## config.mk

```make
export PLATFORM = asap7
export DESIGN_NAME = serial_packet_tx
export DESIGN_NICKNAME = d
export VERILOG_FILES = /design/src/rtl/serial_pkg.sv /design/src/rtl/serial_byte_fifo.sv /design/src/rtl/serial_packet_tx.sv
export SDC_FILE = /design/constraint.sdc
export NUM_CORES = 1
export LEC_CHECK = 0
export ABC_AREA = 1
export BUFFER_PORTS_ARGS = -buffer_cell BUFx2_ASAP7_75t_R
export CORE_MARGIN = 1
export CORE_UTILIZATION = 35
export CORNER = WC
export CTS_CLUSTER_SIZE = 25
export DETAILED_ROUTE_END_ITERATION = 10
export PLACE_DENSITY = 0.61
export SYNTH_ARGS = -nofsm -noshare
export SYNTH_HDL_FRONTEND = slang
export SYNTH_SLANG_ARGS = --single-unit
```

## constraint.sdc

```tcl
# times in ps, capacitances in fF
create_clock -name clk -period 540 [get_ports clk]
set_input_delay 54 -clock clk [delete_from_list [all_inputs] [get_ports clk]]
set_output_delay 54 -clock clk [all_outputs]
set_load 2 [all_outputs]
```

## src/rtl/serial_pkg.sv

```systemverilog
// Shared types for the serial packet transmitter: FSM states, byte-select codes and the
// default sync byte.
package serial_pkg;

  typedef enum logic [2:0] {
    StIdle,
    StLoad,
    StIssue,
    StWaitLo,
    StWaitHi
  } state_e;

  typedef enum logic [1:0] {
    SEL_SYNC,
    SEL_LEN,
    SEL_PAY,
    SEL_CSUM
  } sel_e;

  localparam logic [7:0] SYNC_BYTE_DEFAULT = 8'hA5;

endpackage

```

## src/rtl/serial_byte_fifo.sv

```systemverilog
// Synchronous byte FIFO with a single-entry pop and a bulk drop used to discard the
// rest of an aborted payload.
module serial_byte_fifo #(
  parameter int unsigned DEPTH = 16,
  localparam int unsigned AW = $clog2(DEPTH),
  localparam int unsigned CW = AW + 1
) (
  input  logic          clk,
  input  logic          rst_n,
  input  logic          i_push,
  input  logic [7:0]    i_data,
  input  logic          i_pop,
  input  logic [CW-1:0] i_drop,
  output logic [7:0]    o_head,
  output logic [CW-1:0] o_count,
  output logic          o_full,
  output logic          o_empty
);

  logic [7:0]    r_mem [DEPTH];
  logic [AW-1:0] r_wr_ptr;
  logic [AW-1:0] r_rd_ptr;
  logic [CW-1:0] r_count;

  logic          w_push;
  logic          w_pop;
  logic [CW-1:0] w_rd_step;

  assign o_full    = (r_count == CW'(DEPTH));
  assign o_empty   = (r_count == '0);
  assign o_count   = r_count;
  assign o_head    = r_mem[r_rd_ptr];
  assign w_push    = i_push & ~o_full;
  assign w_pop     = i_pop & ~o_empty;
  assign w_rd_step = CW'(w_pop) + i_drop;

  always_ff @(posedge clk) begin
    if (w_push) begin
      r_mem[r_wr_ptr] <= i_data;
    end
  end

  // DEPTH is a power of two, so pointer arithmetic wraps on its own.
  always_ff @(posedge clk or negedge rst_n) begin
    if (!rst_n) begin
      r_wr_ptr <= '0;
      r_rd_ptr <= '0;
      r_count  <= '0;
    end else begin
      if (w_push) begin
        r_wr_ptr <= r_wr_ptr + AW'(1);
      end
      r_rd_ptr <= r_rd_ptr + AW'(w_rd_step);
      r_count  <= r_count + CW'(w_push) - w_rd_step;
    end
  end

endmodule

```

## src/rtl/serial_packet_tx.sv

```systemverilog
// Framed packet transmitter: SYNC, LEN, payload, CSUM handed byte-by-byte to a byte sender.
// Optional watchdog abort enabled by defining SERIAL_PKT_TIMEOUT_EN.
module serial_packet_tx
  import serial_pkg::*;
#(
  parameter int unsigned FIFO_DEPTH = 16,
  parameter logic [7:0]  SYNC_BYTE  = SYNC_BYTE_DEFAULT,
`ifdef SERIAL_PKT_TIMEOUT_EN
  parameter int unsigned TIMEOUT_CYCLES = 4096,
`endif
  localparam int unsigned CW = $clog2(FIFO_DEPTH) + 1
) (
  input  logic          clk,
  input  logic          rst_n,
  input  logic [7:0]    in_data,
  input  logic          in_valid,
  output logic          in_ready,
  input  logic          start,
  input  logic [7:0]    start_len,
  output logic          busy,
  output logic          done,
  output logic          err,
  output logic [7:0]    tx_data,
  output logic          tx_e,
  input  logic          tx_avail,
  output logic [CW-1:0] fifo_count
);

  state_e        r_state;
  sel_e          r_sel;
  logic [7:0]    r_len;
  logic [7:0]    r_csum;
  logic [7:0]    r_pay_cnt;
  logic [7:0]    r_tx_data;
  logic          r_tx_e;
  logic          r_busy;
  logic          r_done;
  logic          r_err;

  logic [7:0]    w_head;
  logic [CW-1:0] w_count;
  logic          w_full;
  logic          w_empty;
  logic          w_pop;
  logic [CW-1:0] w_drop;
  logic          w_len_bad;
  logic          w_abort;

  assign w_pop     = (r_state == StLoad) && (r_sel == SEL_PAY) && !w_empty;
  assign w_len_bad = (start_len == 8'd0) || ({1'b0, start_len} > 9'(w_count));

  serial_byte_fifo #(
    .DEPTH(FIFO_DEPTH)
  ) u_fifo (
    .clk    (clk),
    .rst_n  (rst_n),
    .i_push (in_valid),
    .i_data (in_data),
    .i_pop  (w_pop),
    .i_drop (w_drop),
    .o_head (w_head),
    .o_count(w_count),
    .o_full (w_full),
    .o_empty(w_empty)
  );

`ifdef SERIAL_PKT_TIMEOUT_EN
  localparam int unsigned TW = $clog2(TIMEOUT_CYCLES + 1);

  logic [TW-1:0] r_tmo;
  logic          w_wait_stay;

  assign w_wait_stay = ((r_state == StWaitLo) && tx_avail) ||
                       ((r_state == StWaitHi) && !tx_avail);
  assign w_abort     = w_wait_stay && (r_tmo == TW'(TIMEOUT_CYCLES - 1));
  // Bytes already loaded have left the FIFO; only the unloaded remainder is dropped.
  assign w_drop      = w_abort ? CW'(r_len - r_pay_cnt) : '0;

  always_ff @(posedge clk or negedge rst_n) begin
    if (!rst_n) begin
      r_tmo <= '0;
    end else if (w_wait_stay && !w_abort) begin
      r_tmo <= r_tmo + TW'(1);
    end else begin
      r_tmo <= '0;
    end
  end
`else
  assign w_abort = 1'b0;
  assign w_drop  = '0;
`endif

  always_ff @(posedge clk or negedge rst_n) begin
    if (!rst_n) begin
      r_state   <= StIdle;
      r_sel     <= SEL_SYNC;
      r_len     <= '0;
      r_csum    <= '0;
      r_pay_cnt <= '0;
      r_tx_data <= '0;
      r_tx_e    <= 1'b0;
      r_busy    <= 1'b0;
      r_done    <= 1'b0;
      r_err     <= 1'b0;
    end else begin
      r_tx_e <= 1'b0;
      r_done <= 1'b0;
      unique case (r_state)
        StIdle: begin
          if (start) begin
            if (w_len_bad) begin
              r_err <= 1'b1;
            end else begin
              r_err     <= 1'b0;
              r_len     <= start_len;
              r_csum    <= start_len;
              r_pay_cnt <= '0;
              r_busy    <= 1'b1;
              r_sel     <= SEL_SYNC;
              r_state   <= StLoad;
            end
          end
        end
        StLoad: begin
          unique case (r_sel)
            SEL_SYNC: r_tx_data <= SYNC_BYTE;
            SEL_LEN:  r_tx_data <= r_len;
            SEL_PAY: begin
              r_tx_data <= w_head;
              r_csum    <= r_csum ^ w_head;
              r_pay_cnt <= r_pay_cnt + 8'd1;
            end
            SEL_CSUM: r_tx_data <= r_csum;
            default:  r_tx_data <= r_tx_data;
          endcase
          r_state <= StIssue;
        end
        StIssue: begin
          if (tx_avail) begin
            r_tx_e  <= 1'b1;
            r_state <= StWaitLo;
          end
        end
        StWaitLo: begin
          if (!tx_avail) begin
            r_state <= StWaitHi;
          end
        end
        StWaitHi: begin
          if (tx_avail) begin
            r_state <= StLoad;
            unique case (r_sel)
              SEL_SYNC: r_sel <= SEL_LEN;
              SEL_LEN:  r_sel <= SEL_PAY;
              SEL_PAY: begin
                if (r_pay_cnt == r_len) begin
                  r_sel <= SEL_CSUM;
                end
              end
              SEL_CSUM: begin
                r_state <= StIdle;
                r_busy  <= 1'b0;
                r_done  <= 1'b1;
              end
              default: r_sel <= SEL_SYNC;
            endcase
          end
        end
        default: r_state <= StIdle;
      endcase
      if (w_abort) begin
        r_state <= StIdle;
        r_busy  <= 1'b0;
        r_err   <= 1'b1;
      end
    end
  end

  assign in_ready   = ~w_full;
  assign fifo_count = w_count;
  assign busy       = r_busy;
  assign done       = r_done;
  assign err        = r_err;
  assign tx_data    = r_tx_data;
  assign tx_e       = r_tx_e;

endmodule

```

## asap7_excerpts/config.mk

```make
# Excerpt of asap7/config.mk
# The design's config.mk overrides what is set with ?=.
export DONT_USE_CELLS          = *x1p*_ASAP7* *xp*_ASAP7*
export DONT_USE_CELLS          += SDF* ICG*
export MIN_ROUTING_LAYER       ?= M2
export MIN_CLK_ROUTING_LAYER   ?= M4
export MAX_ROUTING_LAYER       ?= M7
```

## asap7_excerpts/tech.lef

```lef
# Excerpt of asap7/lef/asap7_tech_1x_201209.lef
LAYER M2
  TYPE ROUTING ;
  DIRECTION HORIZONTAL ;
  WIDTH 0.018 ;
  PITCH 0.045 0.036 ;
END M2
LAYER M3
  TYPE ROUTING ;
  DIRECTION VERTICAL ;
  PITCH 0.036 ;
  WIDTH 0.018 ;
END M3
LAYER M4
  TYPE ROUTING ;
  DIRECTION HORIZONTAL ;
  PITCH 0.048 ;
  WIDTH 0.024 ;
END M4
LAYER M5
  TYPE ROUTING ;
  DIRECTION VERTICAL ;
  PITCH 0.048 ;
  WIDTH 0.024 ;
END M5
LAYER M6
  TYPE ROUTING ;
  DIRECTION HORIZONTAL ;
  PITCH 0.064 ;
  WIDTH 0.032 ;
END M6
LAYER M7
  TYPE ROUTING ;
  DIRECTION VERTICAL ;
  PITCH 0.064 ;
  WIDTH 0.032 ;
  TYPE ROUTING ;
  DIRECTION VERTICAL ;
END M7
# Excerpt of asap7/lef/asap7sc7p5t_28_R_1x_220121a.lef
SITE asap7sc7p5t
  CLASS CORE ;
  SIZE 0.054 BY 0.270 ;
END asap7sc7p5t
```

## asap7_excerpts/setRC.tcl

```tcl
# Excerpt of asap7/setRC.tcl
# kohm/um and fF/um, for estimates until the routed wires are extracted.
set_layer_rc -layer M2 -resistance 4.62311E-02 -capacitance 1.84542E-01
set_layer_rc -layer M3 -resistance 3.63251E-02 -capacitance 1.53955E-01
set_layer_rc -layer M4 -resistance 2.03083E-02 -capacitance 1.89434E-01
set_layer_rc -layer M5 -resistance 1.93005E-02 -capacitance 1.71593E-01
set_layer_rc -layer M6 -resistance 1.18619E-02 -capacitance 1.76146E-01
set_layer_rc -layer M7 -resistance 1.25311E-02 -capacitance 1.47030E-01
set_wire_rc -signal -resistance 3.23151E-02 -capacitance 1.73323E-01
set_wire_rc -clock -resistance 5.13971E-02 -capacitance 1.44549E-01
```

## asap7_excerpts/cells.lib

```liberty
/* Excerpt of the cell library that the flow read, with its values unchanged. It holds, for a
   selection of cell families, the type with the most instances after synthesis of the first run.
   Some cells of the worst setup path after synthesis of the first run are included. Some of that
   path's arcs have their delay table, with only the index points near the path's slews and loads.
   Where several tables fit an arc's edges, the slowest sets its delay; tables that set no delay on
   this path are left out. The other tables are samples, cut to their first index points. Units and
   nominal conditions, the same in each file, are given once. Other cells, attributes and tables are
   omitted. */
/* asap7/lib/NLDM/asap7sc7p5t_AO_RVT_SS_nldm_211120.lib.gz */
library (asap7sc7p5t_AO_RVT_SS_nldm_211120) {
  delay_model : table_lookup;
  capacitive_load_unit (1,ff);
  leakage_power_unit : "1pW";
  time_unit : "1ps";
  voltage_unit : "1V";
  nom_temperature : 100;
  nom_voltage : 0.63;
  operating_conditions (PVT_0P63V_100C) {
    process : 1;
    temperature : 100;
    voltage : 0.63;
  }
  cell (AOI21x1_ASAP7_75t_R) {
    area : 0.11664;
    leakage_power () {
      value : 1808.77;
    }
    pin (Y) {
      direction : output;
      function : "(!A1 * !B) + (!A2 * !B)";
    }
    pin (A1) {
      direction : input;
      capacitance : 1.02945;
    }
    pin (A2) {
      direction : input;
      capacitance : 0.885352;
    }
    pin (B) {
      direction : input;
      capacitance : 1.06635;
    }
  }
}
/* asap7/lib/NLDM/asap7sc7p5t_INVBUF_RVT_SS_nldm_220122.lib.gz */
library (asap7sc7p5t_INVBUF_RVT_SS_nldm_211120) {
  cell (INVx1_ASAP7_75t_R) {
    area : 0.04374;
    leakage_power () {
      value : 707.158;
    }
    pin (Y) {
      direction : output;
      function : "!A";
    }
    pin (A) {
      direction : input;
      capacitance : 0.578766;
    }
  }
}
/* asap7/lib/NLDM/asap7sc7p5t_OA_RVT_SS_nldm_211120.lib.gz */
library (asap7sc7p5t_OA_RVT_SS_nldm_211120) {
  lu_table_template (delay_template_7x7_x1) {
    variable_1 : input_net_transition;
    variable_2 : total_output_net_capacitance;
  }
  cell (OA21x2_ASAP7_75t_R) {
    area : 0.10206;
    pin (Y) {
      direction : output;
      function : "(A1 * B) + (A2 * B)";
      timing () {
        related_pin : "A1";
        timing_sense : positive_unate;
        timing_type : combinational;
        cell_fall (delay_template_7x7_x1) {
          index_1 ("20, 40");
          index_2 ("1.44, 2.88");
          values ( \
            "39.8877, 45.1951", \
            "44.634, 49.9064" \
          );
        }
      }
    }
    pin (A1) {
      direction : input;
      capacitance : 0.513005;
    }
    pin (A2) {
      direction : input;
      capacitance : 0.542924;
    }
    pin (B) {
      direction : input;
      capacitance : 0.531608;
    }
  }
}
/* asap7/lib/NLDM/asap7sc7p5t_SEQ_RVT_SS_nldm_220123.lib */
library (asap7sc7p5t_SEQ_RVT_SS_nldm_220123) {
  lu_table_template (delay_template_7x7) {
    variable_1 : input_net_transition;
    variable_2 : total_output_net_capacitance;
  }
  power_lut_template (passive_power_template_7x1) {
    variable_1 : input_transition_time;
  }
  cell (DFFASRHQNx1_ASAP7_75t_R) {
    area : 0.37908;
    pin (QN) {
      direction : output;
      function : "IQN";
      timing () {
        related_pin : "CLK";
        timing_sense : non_unate;
        timing_type : rising_edge;
        cell_rise (delay_template_7x7) {
          index_1 ("5, 10");
          index_2 ("2.88, 5.76");
          values ( \
            "97.0244, 119.339", \
            "98.8772, 121.191" \
          );
        }
      }
    }
    pin (CLK) {
      direction : input;
      capacitance : 0.433982;
    }
    pin (D) {
      direction : input;
      capacitance : 0.527811;
    }
    pin (RESETN) {
      direction : input;
      capacitance : 0.704025;
    }
    pin (SETN) {
      direction : input;
      capacitance : 1.02641;
    }
    ff (IQN,IQNN) {
      clear : "!SETN";
      clocked_on : "CLK";
      next_state : "!D";
      preset : "!RESETN";
    }
  }
  cell (DFFHQNx1_ASAP7_75t_R) {
    area : 0.2916;
    leakage_power () {
      value : 3148.24;
    }
    pin (QN) {
      direction : output;
      function : "IQN";
    }
    pin (CLK) {
      direction : input;
      capacitance : 0.446638;
      internal_power () {
        when : "(!D * !QN)";
        fall_power (passive_power_template_7x1) {
          index_1 ("5, 10");
          values ( \
            "0.451302, 0.449199" \
          );
        }
      }
    }
    pin (D) {
      direction : input;
      capacitance : 0.524726;
    }
    ff (IQN,IQNN) {
      clocked_on : "CLK";
      next_state : "!D";
    }
  }
}
/* asap7/lib/NLDM/asap7sc7p5t_SIMPLE_RVT_SS_nldm_211120.lib.gz */
library (asap7sc7p5t_SIMPLE_RVT_SS_nldm_211120) {
  lu_table_template (delay_template_7x7_x1) {
    variable_1 : input_net_transition;
    variable_2 : total_output_net_capacitance;
  }
  cell (AND3x2_ASAP7_75t_R) {
    area : 0.10206;
    pin (Y) {
      direction : output;
      function : "(A * B * C)";
      timing () {
        related_pin : "A";
        timing_sense : positive_unate;
        timing_type : combinational;
        cell_rise (delay_template_7x7_x1) {
          index_1 ("40, 80, 160");
          index_2 ("2.88, 5.76");
          values ( \
            "56.2925, 67.3672", \
            "67.3084, 78.4107", \
            "83.1626, 94.417" \
          );
        }
      }
    }
    pin (A) {
      direction : input;
      capacitance : 0.548068;
    }
    pin (B) {
      direction : input;
      capacitance : 0.509482;
    }
    pin (C) {
      direction : input;
      capacitance : 0.542222;
    }
  }
  cell (NAND2x1_ASAP7_75t_R) {
    area : 0.08748;
    leakage_power () {
      value : 1019.9;
    }
    pin (Y) {
      direction : output;
      function : "(!A) + (!B)";
    }
    pin (A) {
      direction : input;
      capacitance : 0.924899;
    }
    pin (B) {
      direction : input;
      capacitance : 0.924444;
    }
  }
  cell (NOR2x1_ASAP7_75t_R) {
    area : 0.08748;
    pin (Y) {
      direction : output;
      function : "(!A * !B)";
      timing () {
        related_pin : "B";
        timing_sense : negative_unate;
        timing_type : combinational;
        cell_rise (delay_template_7x7_x1) {
          index_1 ("40, 80, 160");
          index_2 ("2.88, 5.76, 11.52");
          values ( \
            "36.9603, 55.316, 91.9271", \
            "47.462, 68.3238, 104.858", \
            "60.5409, 88.2329, 130.883" \
          );
        }
      }
    }
    pin (A) {
      direction : input;
      capacitance : 0.940205;
    }
    pin (B) {
      direction : input;
      capacitance : 0.955654;
    }
  }
  cell (XOR2x2_ASAP7_75t_R) {
    area : 0.16038;
    pin (Y) {
      direction : output;
      function : "(A * !B) + (!A * B)";
      timing () {
        related_pin : "A";
        timing_sense : negative_unate;
        timing_type : combinational;
        when : "B";
        cell_rise (delay_template_7x7_x1) {
          index_1 ("10, 20");
          index_2 ("1.44, 2.88");
          values ( \
            "49.1874, 55.1275", \
            "52.5122, 58.5064" \
          );
        }
      }
    }
    pin (A) {
      direction : input;
      capacitance : 0.847255;
    }
    pin (B) {
      direction : input;
      capacitance : 0.901156;
    }
  }
}
```

== Use of the excerpt's cells after synthesis of the first run ==
Cells by type
  NAND2x1: count 195, area of all instances 17.059 um2
  DFFHQNx1: count 128, area of all instances 37.325 um2
  AOI21x1: count 128, area of all instances 14.930 um2
  INVx1: count 120, area of all instances 5.249 um2
  OA21x2: count 110, area of all instances 11.227 um2
  NOR2x1: count 78, area of all instances 6.823 um2
  DFFASRHQNx1: count 54, area of all instances 20.470 um2
  XOR2x2: count 20, area of all instances 3.208 um2
  AND3x2: count 1, area of all instances 0.102 um2
  other types (28): count 312, area of all instances 34.117 um2
  all cells: count 1146, area of all instances 150.509 um2

== Slew, load and delay along the worst setup path after synthesis of the first run ==
No wires, ideal clock.
Launch
  kind: reg2reg
  launch clock arrival: 0.0 ps
Arcs
  DFFASRHQNx1: timing arc CLK->QN, edges rise->rise, input slew 0.0 ps, load capacitance 2.92 fF, arc delay 95.5 ps, output arrival 95.5 ps
  INVx1: timing arc A->Y, edges rise->fall, input slew 62.7 ps, load capacitance 3.55 fF, arc delay 42.5 ps, output arrival 138.0 ps
  NOR2x1: timing arc B->Y, edges fall->rise, input slew 48.2 ps, load capacitance 4.79 fF, arc delay 51.6 ps, output arrival 189.6 ps
  AND3x2: timing arc A->Y, edges rise->rise, input slew 79.0 ps, load capacitance 3.87 fF, arc delay 70.8 ps, output arrival 260.5 ps
  NAND3x1: timing arc A->Y, edges rise->fall, input slew 40.9 ps, load capacitance 3.45 fF, arc delay 33.1 ps, output arrival 293.5 ps
  AOI21x1: timing arc A2->Y, edges fall->rise, input slew 50.9 ps, load capacitance 2.38 fF, arc delay 36.6 ps, output arrival 330.1 ps
  INVx1: timing arc A->Y, edges rise->fall, input slew 49.8 ps, load capacitance 1.40 fF, arc delay 25.3 ps, output arrival 355.4 ps
  FAx1: timing arc CI->CON, edges fall->rise, input slew 26.2 ps, load capacitance 0.93 fF, arc delay 36.6 ps, output arrival 392.0 ps
  INVx1: timing arc A->Y, edges rise->fall, input slew 62.3 ps, load capacitance 1.41 fF, arc delay 28.1 ps, output arrival 420.1 ps
  OA21x2: timing arc A1->Y, edges fall->fall, input slew 29.3 ps, load capacitance 0.85 fF, arc delay 39.9 ps, output arrival 460.0 ps
  XOR2x2: timing arc A->Y, edges fall->rise, input slew 15.8 ps, load capacitance 0.53 fF, arc delay 47.3 ps, output arrival 507.4 ps
At the end point
  arrival time: 507.4 ps
  required time: 505.7 ps
  setup slack: -1.7 ps

==> results of run 1 <==
-- worst paths after layout --
path | startpoint | endpoint | slack [ps] | cells after the start
setup / recovery | u_fifo.r_rd_ptr[0] | r_csum[6] | 25 | 10
max in group asynchronous | rst_n | u_fifo.r_rd_ptr[2] | 466 | 5
min in group asynchronous | rst_n | r_pay_cnt[3] | 14 | 5
setup reg to reg | u_fifo.r_rd_ptr[0] | r_csum[6] | 25 | 10
hold / removal | tx_avail | r_state[1] | 9 | 5
hold reg to reg | u_fifo.r_mem[6][3] | u_fifo.r_mem[6][3] | 78 | 1
-- what timing repair did --
action                     CTS  global route
hold endpoints to repair   152             0
hold buffers                29             0
setup endpoints to repair    0             1
-- routing by layer --
layer | part of all wire | vias up | wire length, um
M1 | - | 3874 | -
M2 | 0.44 | 5484 | 1320
M3 | 0.48 | 320 | 1440
M4 | 0.072 | 31 | 216
M5 | 0.010 | 0 | 31
M6 | 0 | 0 | 0
M7 | 0 | - | 0
-- metrics by stage --
step           cells  hold WS, ps  instance area (sq um)
6_report        1423         9.00                    165
5_1_grt         1423         4.59                    165
4_1_cts         1423         3.53                    165
3_5_place_dp    1362         76.9                    155
3_3_place_gp    1362         75.6                    155
2_1_floorplan   1199         25.8                    153
-- where the power goes --
part           total [mW]  switching [mW]  internal [mW]  leakage, nW
clock               0.319           0.131          0.187          138
sequential          0.656           0.108          0.547          540
combinational       0.612           0.310          0.301         1140
-- cells by family after synthesis --
| family | after synthesis |
|---|---|
| buffers and inverters | 208 |
| AO/OA/AOI/OAI | 389 |
| other | 1 |
| adder cells (fa/ha/maj) | 1 |
| AND/OR/NAND/NOR | 344 |
| XOR/XNOR | 21 |
| flip-flops | 182 |
-- layout make-up --
| class | instances | area (sq um) |
|---|---|---|
| Sequential cell | 182 | 57.8 |
| Tap cell | 152 | 4.43 |
| Fill cell | 2067 | 260 |
| Timing Repair Buffer | 120 | 9.19 |
| Multi-Input combinational cell | 755 | 77.6 |
| Clock buffer | 24 | 5.73 |
| Clock inverter | 8 | 1.92 |
| Inverter | 128 | 5.76 |
| Tie cell | 54 | 2.36 |
-- worst max-delay path, delay by kind of cell, from the launching register on --
family | cells | cell delay [ps]
flip-flops | 1 | 141
AO/OA/AOI/OAI | 5 | 135
AND/OR/NAND/NOR | 2 | 67
buffers and inverters | 3 | 130
-- flip-flops by register name (all words and copies together) (netlist names), 2 cells and up --
name	count
u_fifo.o_count	5
r_pay_cnt	8
r_sel	2
r_csum	8
r_len	8
u_fifo.r_rd_ptr	4
u_fifo.r_mem	128
u_fifo.r_wr_ptr	4
tx_data	8
r_state	3
-- cell usage in the layout, fill, tap and decap left out, drive strengths merged, types with 20 or more instances in the layout --
cell type and instances:
TIEHI 54, DFFASRHQN 54, XOR2 20, OAI21 81
NAND2 199, BUF 144, AO21 50, OA21 110
AOI21 128, INV 131, DFFHQN 128, NOR2 79
-- cells in the mapped netlist (14+ instances only) --
master | number | area (sq um)
NAND2x1 | 195 | 17.1
AOI21x1 | 128 | 14.9
DFFHQNx1 | 128 | 37.3
INVx1 | 120 | 5.25
OA21x2 | 110 | 11.2
OAI21x1 | 81 | 9.45
NOR2x1 | 78 | 6.82
DFFASRHQNx1 | 54 | 20.5
AO21x1 | 49 | 4.29
BUFx2 | 32 | 2.33
BUFx6f | 24 | 3.50
XOR2x2 | 20 | 3.21
AND2x2 | 14 | 1.22
BUFx3 | 14 | 1.22
==> impl_metrics.tcl, run 1 <==
set metrics [dict create \
    status "complete, no violations" \
    cts_setup_buffers 0 \
    utilization 0.388 \
    grt_most_used_layer "M2" \
    cts_sinks 182 \
    cp.required_ps 636 \
    drive_above_1_share 0.257 \
    grt_pass1_wl_um 4720 \
    gp_congestion 0.558 \
    area_delta_synth_final_pct 9.50 \
    finClkSkew_ps 9.94 \
    crit_fanout 21 \
    slowest_delay_ps 141 \
    num_rows 76 \
    arrival_ps 611 \
    drv_cap 0 \
    yosysSeqAreaShare 0.384 \
    cts_tree "built" \
    synthCells 1146 \
    max_freq_ghz 1.94 \
    syn_area_sq_um 151 \
    fin_setup_tns_ps 0 \
    clk_latency_ps 131 \
    preCtsSetupSlack_ps 30.4 \
    dieWidth_um 22.7 \
    ios 39 \
    cts_buffers 17 \
    yosys.area_share.simple 0.208 \
    synthFlopType "DFFHQNx1" \
    final-hold-violation-count 0 \
    initial_core_util 0.355 \
    grt_max_degree 42 \
    synth_compound_area_frac 0.283 \
    clkTransAtPathRegs_ps 27 \
    setup_slack_ps 24.7 \
    die_y_um 22.7 \
    synth-seq-cells 182 \
    finalSetupViolCount 0 \
    wl_per_cell_um 2.11 \
    gr-usage-m3 0.139 \
    m2_usage 0.186 \
    yosysWarnings 1 \
    static-leakage-power_nw 1820 \
    port_buffers 38 \
    maxSlewViolCount 0 \
    peakVddDrop_mv 3.43 \
    core_area_sq_um 424 \
    critPathCaptureType "register" \
    power_density_mw_per_mm2 9620 \
    dp_hpwl_um 2130 \
    num_antenna_cells 0 \
    num_vias 9709 \
    htree_levels 4 \
    synth_comb_area_leader "compound AO/OA/AOI/OAI gates" \
    grt_use_m4 0.0188 \
    async_flop_share 0.297 \
    min_period_ps 515 \
    wirelength_um 3000 \
    cts.path.max_buffers 2 \
    grt_setup_unrepaired "false" \
    cts_root_buf "BUFx4" \
    layout.nets 1280 \
    grt-ovfl-total 0 \
    crit_chain "INVx3 -> BUFx3 -> AOI21x1 -> AOI21x1 -> AOI21x1 -> NAND2x1 -> INVx1 -> OAI21x1 -> AOI21x1 -> NOR2x1" \
    avgSynthCellArea_sq_um 0.131 \
    slew_headroom 0.349 \
    power_mw 1.59 \
    dieArea_sq_um 517 \
    ant_nets 0 \
    tightest_slew_ps 208 \
    track_usage 0.0727 \
    fin_crit_sh 0.954 \
    drc 0 \
    synthAdderAreaFrac 0.00136 \
    first_pass_iters 3 \
    crit_type "register to register" \
    cpMostUsedCell "AOI21x1" \
    start_kind "register" \
    synth-xor-area-share 0.0224 \
    grt_pass1_vias 8713 \
    avgViaCountPerCell 6.82 \
    critical-path-slowest-cell "DFFASRHQNx1" \
    first_iter_violations 143 \
    hold_path.class "primary input to register" \
    synth_cell_types 37 \
]
No activity file was read; power rests on OpenSTA's default activity.
==> run 2: changes to the inputs <==
PLACE_DENSITY = default   (was 0.61)
REMOVE_ABC_BUFFERS = 1   (was default)
clock period = 650 ps   (was 540 ps; I/O delays follow)
==> impl_metrics.tcl, run 2 (synthesis results as in run 1) <==
set metrics [dict create \
    grt_setup_unrepaired "false" \
    cts_root_buf "BUFx4" \
    final_common_cell "NAND2x1" \
    critPathCaptureType "register" \
    grt_max_degree 55 \
    htree_levels 4 \
    clkTransAtPathRegs_ps 29 \
    avgViaCountPerCell 6.94 \
    core_area_sq_um 424 \
    die_y_um 22.7 \
    area_delta_synth_final_pct 6.95 \
    crit_chain "INVx2 -> NOR2x1 -> AND3x2 -> NAND3x1 -> AOI21x1 -> INVx1 -> FAx1 -> INVx1 -> OA21x2 -> XOR2x2" \
    final_cells 1383 \
    cts_setup_buffers 0 \
    tightest_slew_ps 274 \
    peakVddDrop_mv 2.15 \
    final_cell_mix "NAND2x1 (195), AOI21x1 (128), DFFHQNx1 (128)" \
    crit_fanout 7 \
    cts.path.max_buffers 2 \
    first_pass_iters 4 \
    grt_pass1_vias 8634 \
    maxSlewViolCount 0 \
    layout.nets 1240 \
    hold_path.class "primary input to register" \
    dieWidth_um 22.7 \
    slew_headroom 0.143 \
    dp_cells 1326 \
    largest_reg_flops 128 \
    fin_setup_tns_ps 0 \
    cts_hold_buf 13 \
    start_kind "register" \
    finalHoldWorstSlack_ps 11.4 \
    final-hold-violation-count 0 \
    port_buffers 38 \
    first_iter_violations 168 \
    dp_hpwl_um 2090 \
    crit_type "register to register" \
    power_density_mw_per_mm2 7880 \
    drv_cap 0 \
    status "complete, no violations" \
    wirelength_um 2980 \
    ant_nets 0 \
    top_register "u_fifo.r_mem" \
    clk_latency_ps 133 \
    num_rows 76 \
    wl_per_cell_um 2.15 \
    num_antenna_cells 0 \
    min_period_ps 561 \
    static-leakage-power_nw 1730 \
    critical-path-slowest-cell "DFFASRHQNx1" \
    grt_pass1_wl_um 4690 \
    initial_core_util 0.355 \
    grt-ovfl-total 0 \
    drive_above_1_share 0.232 \
    cts_tree "built" \
    cts_sinks 182 \
    finClkSkew_ps 10.4 \
    track_usage 0.0724 \
    ios 39 \
    gp_congestion 0.550 \
    fin_crit_sh 0.863 \
    drc 0 \
    cp.required_ps 747 \
    num_vias 9592 \
    slowest_delay_ps 122 \
    dieArea_sq_um 517 \
    max_freq_ghz 1.78 \
    arrival_ps 658 \
    cts_buffers 17 \
    finalSetupViolCount 0 \
    cpMostUsedCell "INVx1" \
]
==> run 2: changes by cell type in the layout (fill, tap and decap cells not counted), moves of 2 or more <==
cell	change
INVx6	+3
BUFx2	-30
CKINVDCx5p33	+2
BUFx3	-10
BUFx24	-3
BUFx10	-3
==> run 2: path summary, 6_finish.rpt <==
kind / from / end / slack [ps] / cells past startpoint
max reg2reg: r_sel[0] / u_fifo.o_count[4] / 89 / 10
min reg2reg: u_fifo.r_mem[6][3] / u_fifo.r_mem[6][3] / 77 / 1
max in group asynchronous: rst_n / r_csum[4] / 556 / 5
min in group asynchronous: rst_n / busy / 26 / 5
max: r_sel[0] / u_fifo.o_count[4] / 89 / 10
min: in_data[3] / u_fifo.r_mem[2][3] / 11 / 2
==> run 2: report_power, final <==
group / switching, mW / total [mW] / internal (mW)
clock network: 0.117 / 0.228 / 0.111
logic: 0.248 / 0.491 / 0.242
registers: 0.0943 / 0.549 / 0.454
==> run 2: area by class of cell <==
type                            instances  area, sq um
Tap cell                              152         4.43
Timing Repair Buffer                   80         6.15
Sequential cell                       182         57.8
Multi-Input combinational cell        755         77.6
Tie cell                               54         2.36
Clock buffer                           18         3.81
Clock inverter                         14         3.11
Fill cell                            2011          263
Inverter                              128         5.74
==> run 2: per-stage QoR <==
step | area [sq um] | worst slack, ps | utilization | total power [mW]
floorplan | 143 | -688 | - | 0.984
global placement | 152 | 103 | 0.359 | 1.04
detailed placement | 152 | 101 | 0.359 | 1.05
CTS | 160 | 90.5 | 0.377 | 1.27
global route | 161 | 69.3 | 0.379 | 1.32
finish | 161 | 89.0 | 0.379 | 1.27
==> run 2: metal layers <==
| layer | global-route usage | share of wire | up-vias | wire length (um) |
|---|---|---|---|---|
| M2 | 0.183 | 0.45 | 5401 | 1330 |
| M7 | 0 | 0 | - | 0 |
| M1 | - | - | 3794 | - |
| M3 | 0.138 | 0.47 | 360 | 1410 |
| M6 | 0 | 0 | 0 | 0 |
| M4 | 0.0213 | 0.067 | 37 | 198 |
| M5 | 0.0126 | 0.013 | 0 | 39 |
==> run 2: critical path: cells and delay by family (launching register included) <==
| family | cells | cell delay, ps |
|---|---|---|
| AND/OR/NAND/NOR | 3 | 130 |
| flip-flops | 1 | 122 |
| buffers and inverters | 3 | 106 |
| AO/OA/AOI/OAI | 2 | 80 |
| XOR/XNOR | 1 | 48 |
| adder cells (fa/ha/maj) | 1 | 40 |
==> run 3: changes to the inputs <==
CORE_ASPECT_RATIO = 1.75   (was default)
==> impl_metrics.tcl, run 3 (synthesis results as in run 1) <==
set metrics [dict create \
    fin_crit_sh 0.860 \
    clk_latency_ps 115 \
    min_from "start_len[4]" \
    dp_hpwl_um 2220 \
    first_iter_violations 92 \
    avgViaCountPerCell 6.71 \
    gp_congestion 0.544 \
    crit_type "register to register" \
    cts_sinks 182 \
    preCtsSetupSlack_ps 100 \
    port_buffers 38 \
    dieArea_sq_um 520 \
    num_antenna_cells 0 \
    track_usage 0.0735 \
    num_rows 101 \
    dr_wl_m3_um 1780 \
    static-leakage-power_nw 1770 \
    critPathCaptureType "register" \
    area_delta_synth_final_pct 7.69 \
    min_period_ps 559 \
    grt_pass1_vias 8783 \
    drv_cap 0 \
    critical_path.startpoint "r_state[2]" \
    grt-ovfl-total 0 \
    htree_levels 4 \
    final-hold-violation-count 0 \
    core_area_sq_um 426 \
    final_cell_mix "NAND2x1 (195), AOI21x1 (128), DFFHQNx1 (128)" \
    wl_m4_um 127 \
    drive_above_1_share 0.221 \
    finalSetupViolCount 0 \
    dieWidth_um 17.7 \
    final_common_cell "NAND2x1" \
    largest_reg_flops 128 \
    start_kind "register" \
    top_register "u_fifo.r_mem" \
    arrival_ps 638 \
    cts.path.max_buffers 2 \
    maxSlewViolCount 0 \
    clkTransAtPathRegs_ps 20 \
    wirelength_um 3080 \
    grt_pass1_wl_um 4800 \
    drc 0 \
    tightest_slew_ps 254 \
    wl_m2_um 1120 \
    grt_setup_unrepaired "false" \
    status "complete, no violations" \
    cts_buffers 17 \
    die_y_um 29.4 \
    ant_nets 0 \
    layout.nets 1225 \
    max_freq_ghz 1.79 \
    grt_max_degree 74 \
    finalHoldWorstSlack_ps 2.76 \
    reg2reg_from "r_state[2]" \
    cts_tree "built" \
    ios 39 \
    cts_root_buf "BUFx8" \
    wl_per_cell_um 2.18 \
    ff2ff_setup_slack_ps 91 \
    cp.required_ps 729 \
    num_vias 9503 \
    power_density_mw_per_mm2 8290 \
    peakVddDrop_mv 3.44 \
    hold_path.class "primary input to register" \
    slew_headroom 0.207 \
    setup_slack_ps 91.2 \
    crit_fanout 5 \
    cts-resized-gates 0 \
    finClkSkew_ps 8.58 \
    initial_core_util 0.354 \
    n_fill_cell 2080 \
    first_pass_iters 4 \
]
==> run 3: cell count changes in the layout (fill, tap and decap cells not counted), sizes merged <==
cell,delta
CKINVDC,-7
INV,-1
BUF,-8
==> run 3: stage by stage <==
| step | instance area [sq um] | std cells | TNS (ps) | total power, mW | utilization |
|---|---|---|---|---|---|
| CTS | 162 | 1417 | 0 | 1.35 | 0.381 |
| global placement | 154 | 1380 | 0 | 1.05 | 0.361 |
| detailed placement | 154 | 1380 | 0 | 1.05 | 0.361 |
| finish | 162 | 1417 | 0 | 1.34 | 0.381 |
| global route | 162 | 1417 | 0 | 1.39 | 0.381 |
| floorplan | 143 | 1119 | -13127 | 0.984 | - |
==> run 3: what timing repair did <==
item / CTS / global route
hold endpoints to repair: 45 / 0
setup buffers: 0 / 0
hold buffers: 6 / 0
==> run 3: critical path, stage by stage, from the launching register on <==
cell	delay, ps
DFFASRHQNx1	106
INVx1	47
NOR2x1	38
AND3x2	66
NAND3x1	36
AOI21x1	40
INVx1	29
FAx1	42
INVx1	31
OA21x2	41
XOR2x2	48
==> run 3: final timing paths <==
| path | cells after the start | endpoint |
|---|---|---|
| worst max register to register | 10 | u_fifo.o_count[4] |
| worst min-delay path | 2 | r_len[4] |
| min in group asynchronous | 2 | u_fifo.o_count[4] |
| max in group asynchronous | 3 | r_csum[5] |
| worst min register to register | 1 | u_fifo.r_mem[6][3] |
| worst max-delay path | 10 | u_fifo.o_count[4] |
==> run 3: layout make-up <==
type                    count  area, sq um  share of cell area
clock inverters             6        0.612             0.00378
inverters                 128         5.74              0.0354
flip-flops and latches    182         57.8               0.357
tie cells                  54         2.36              0.0146
clock buffers              25         7.20              0.0444
repair buffers             65         4.91              0.0303
multi-input cells         755         77.6               0.479
well taps                 202         5.89              0.0363
==> run 3: where the power goes <==
group          internal, mW  switching (mW)  leakage [nW]
logic                 0.242           0.252          1060
clock network         0.190           0.110           167
registers             0.456          0.0930           540
==> run 3: metal layers <==
metal,global-route usage,vias up,part of all wire
M3,0.174,299,0.58
M2,0.146,5407,0.36
M7,0,-,0
M4,0.0139,34,0.041
M1,-,3763,-
M5,0.0179,0,0.017
M6,0,0,0
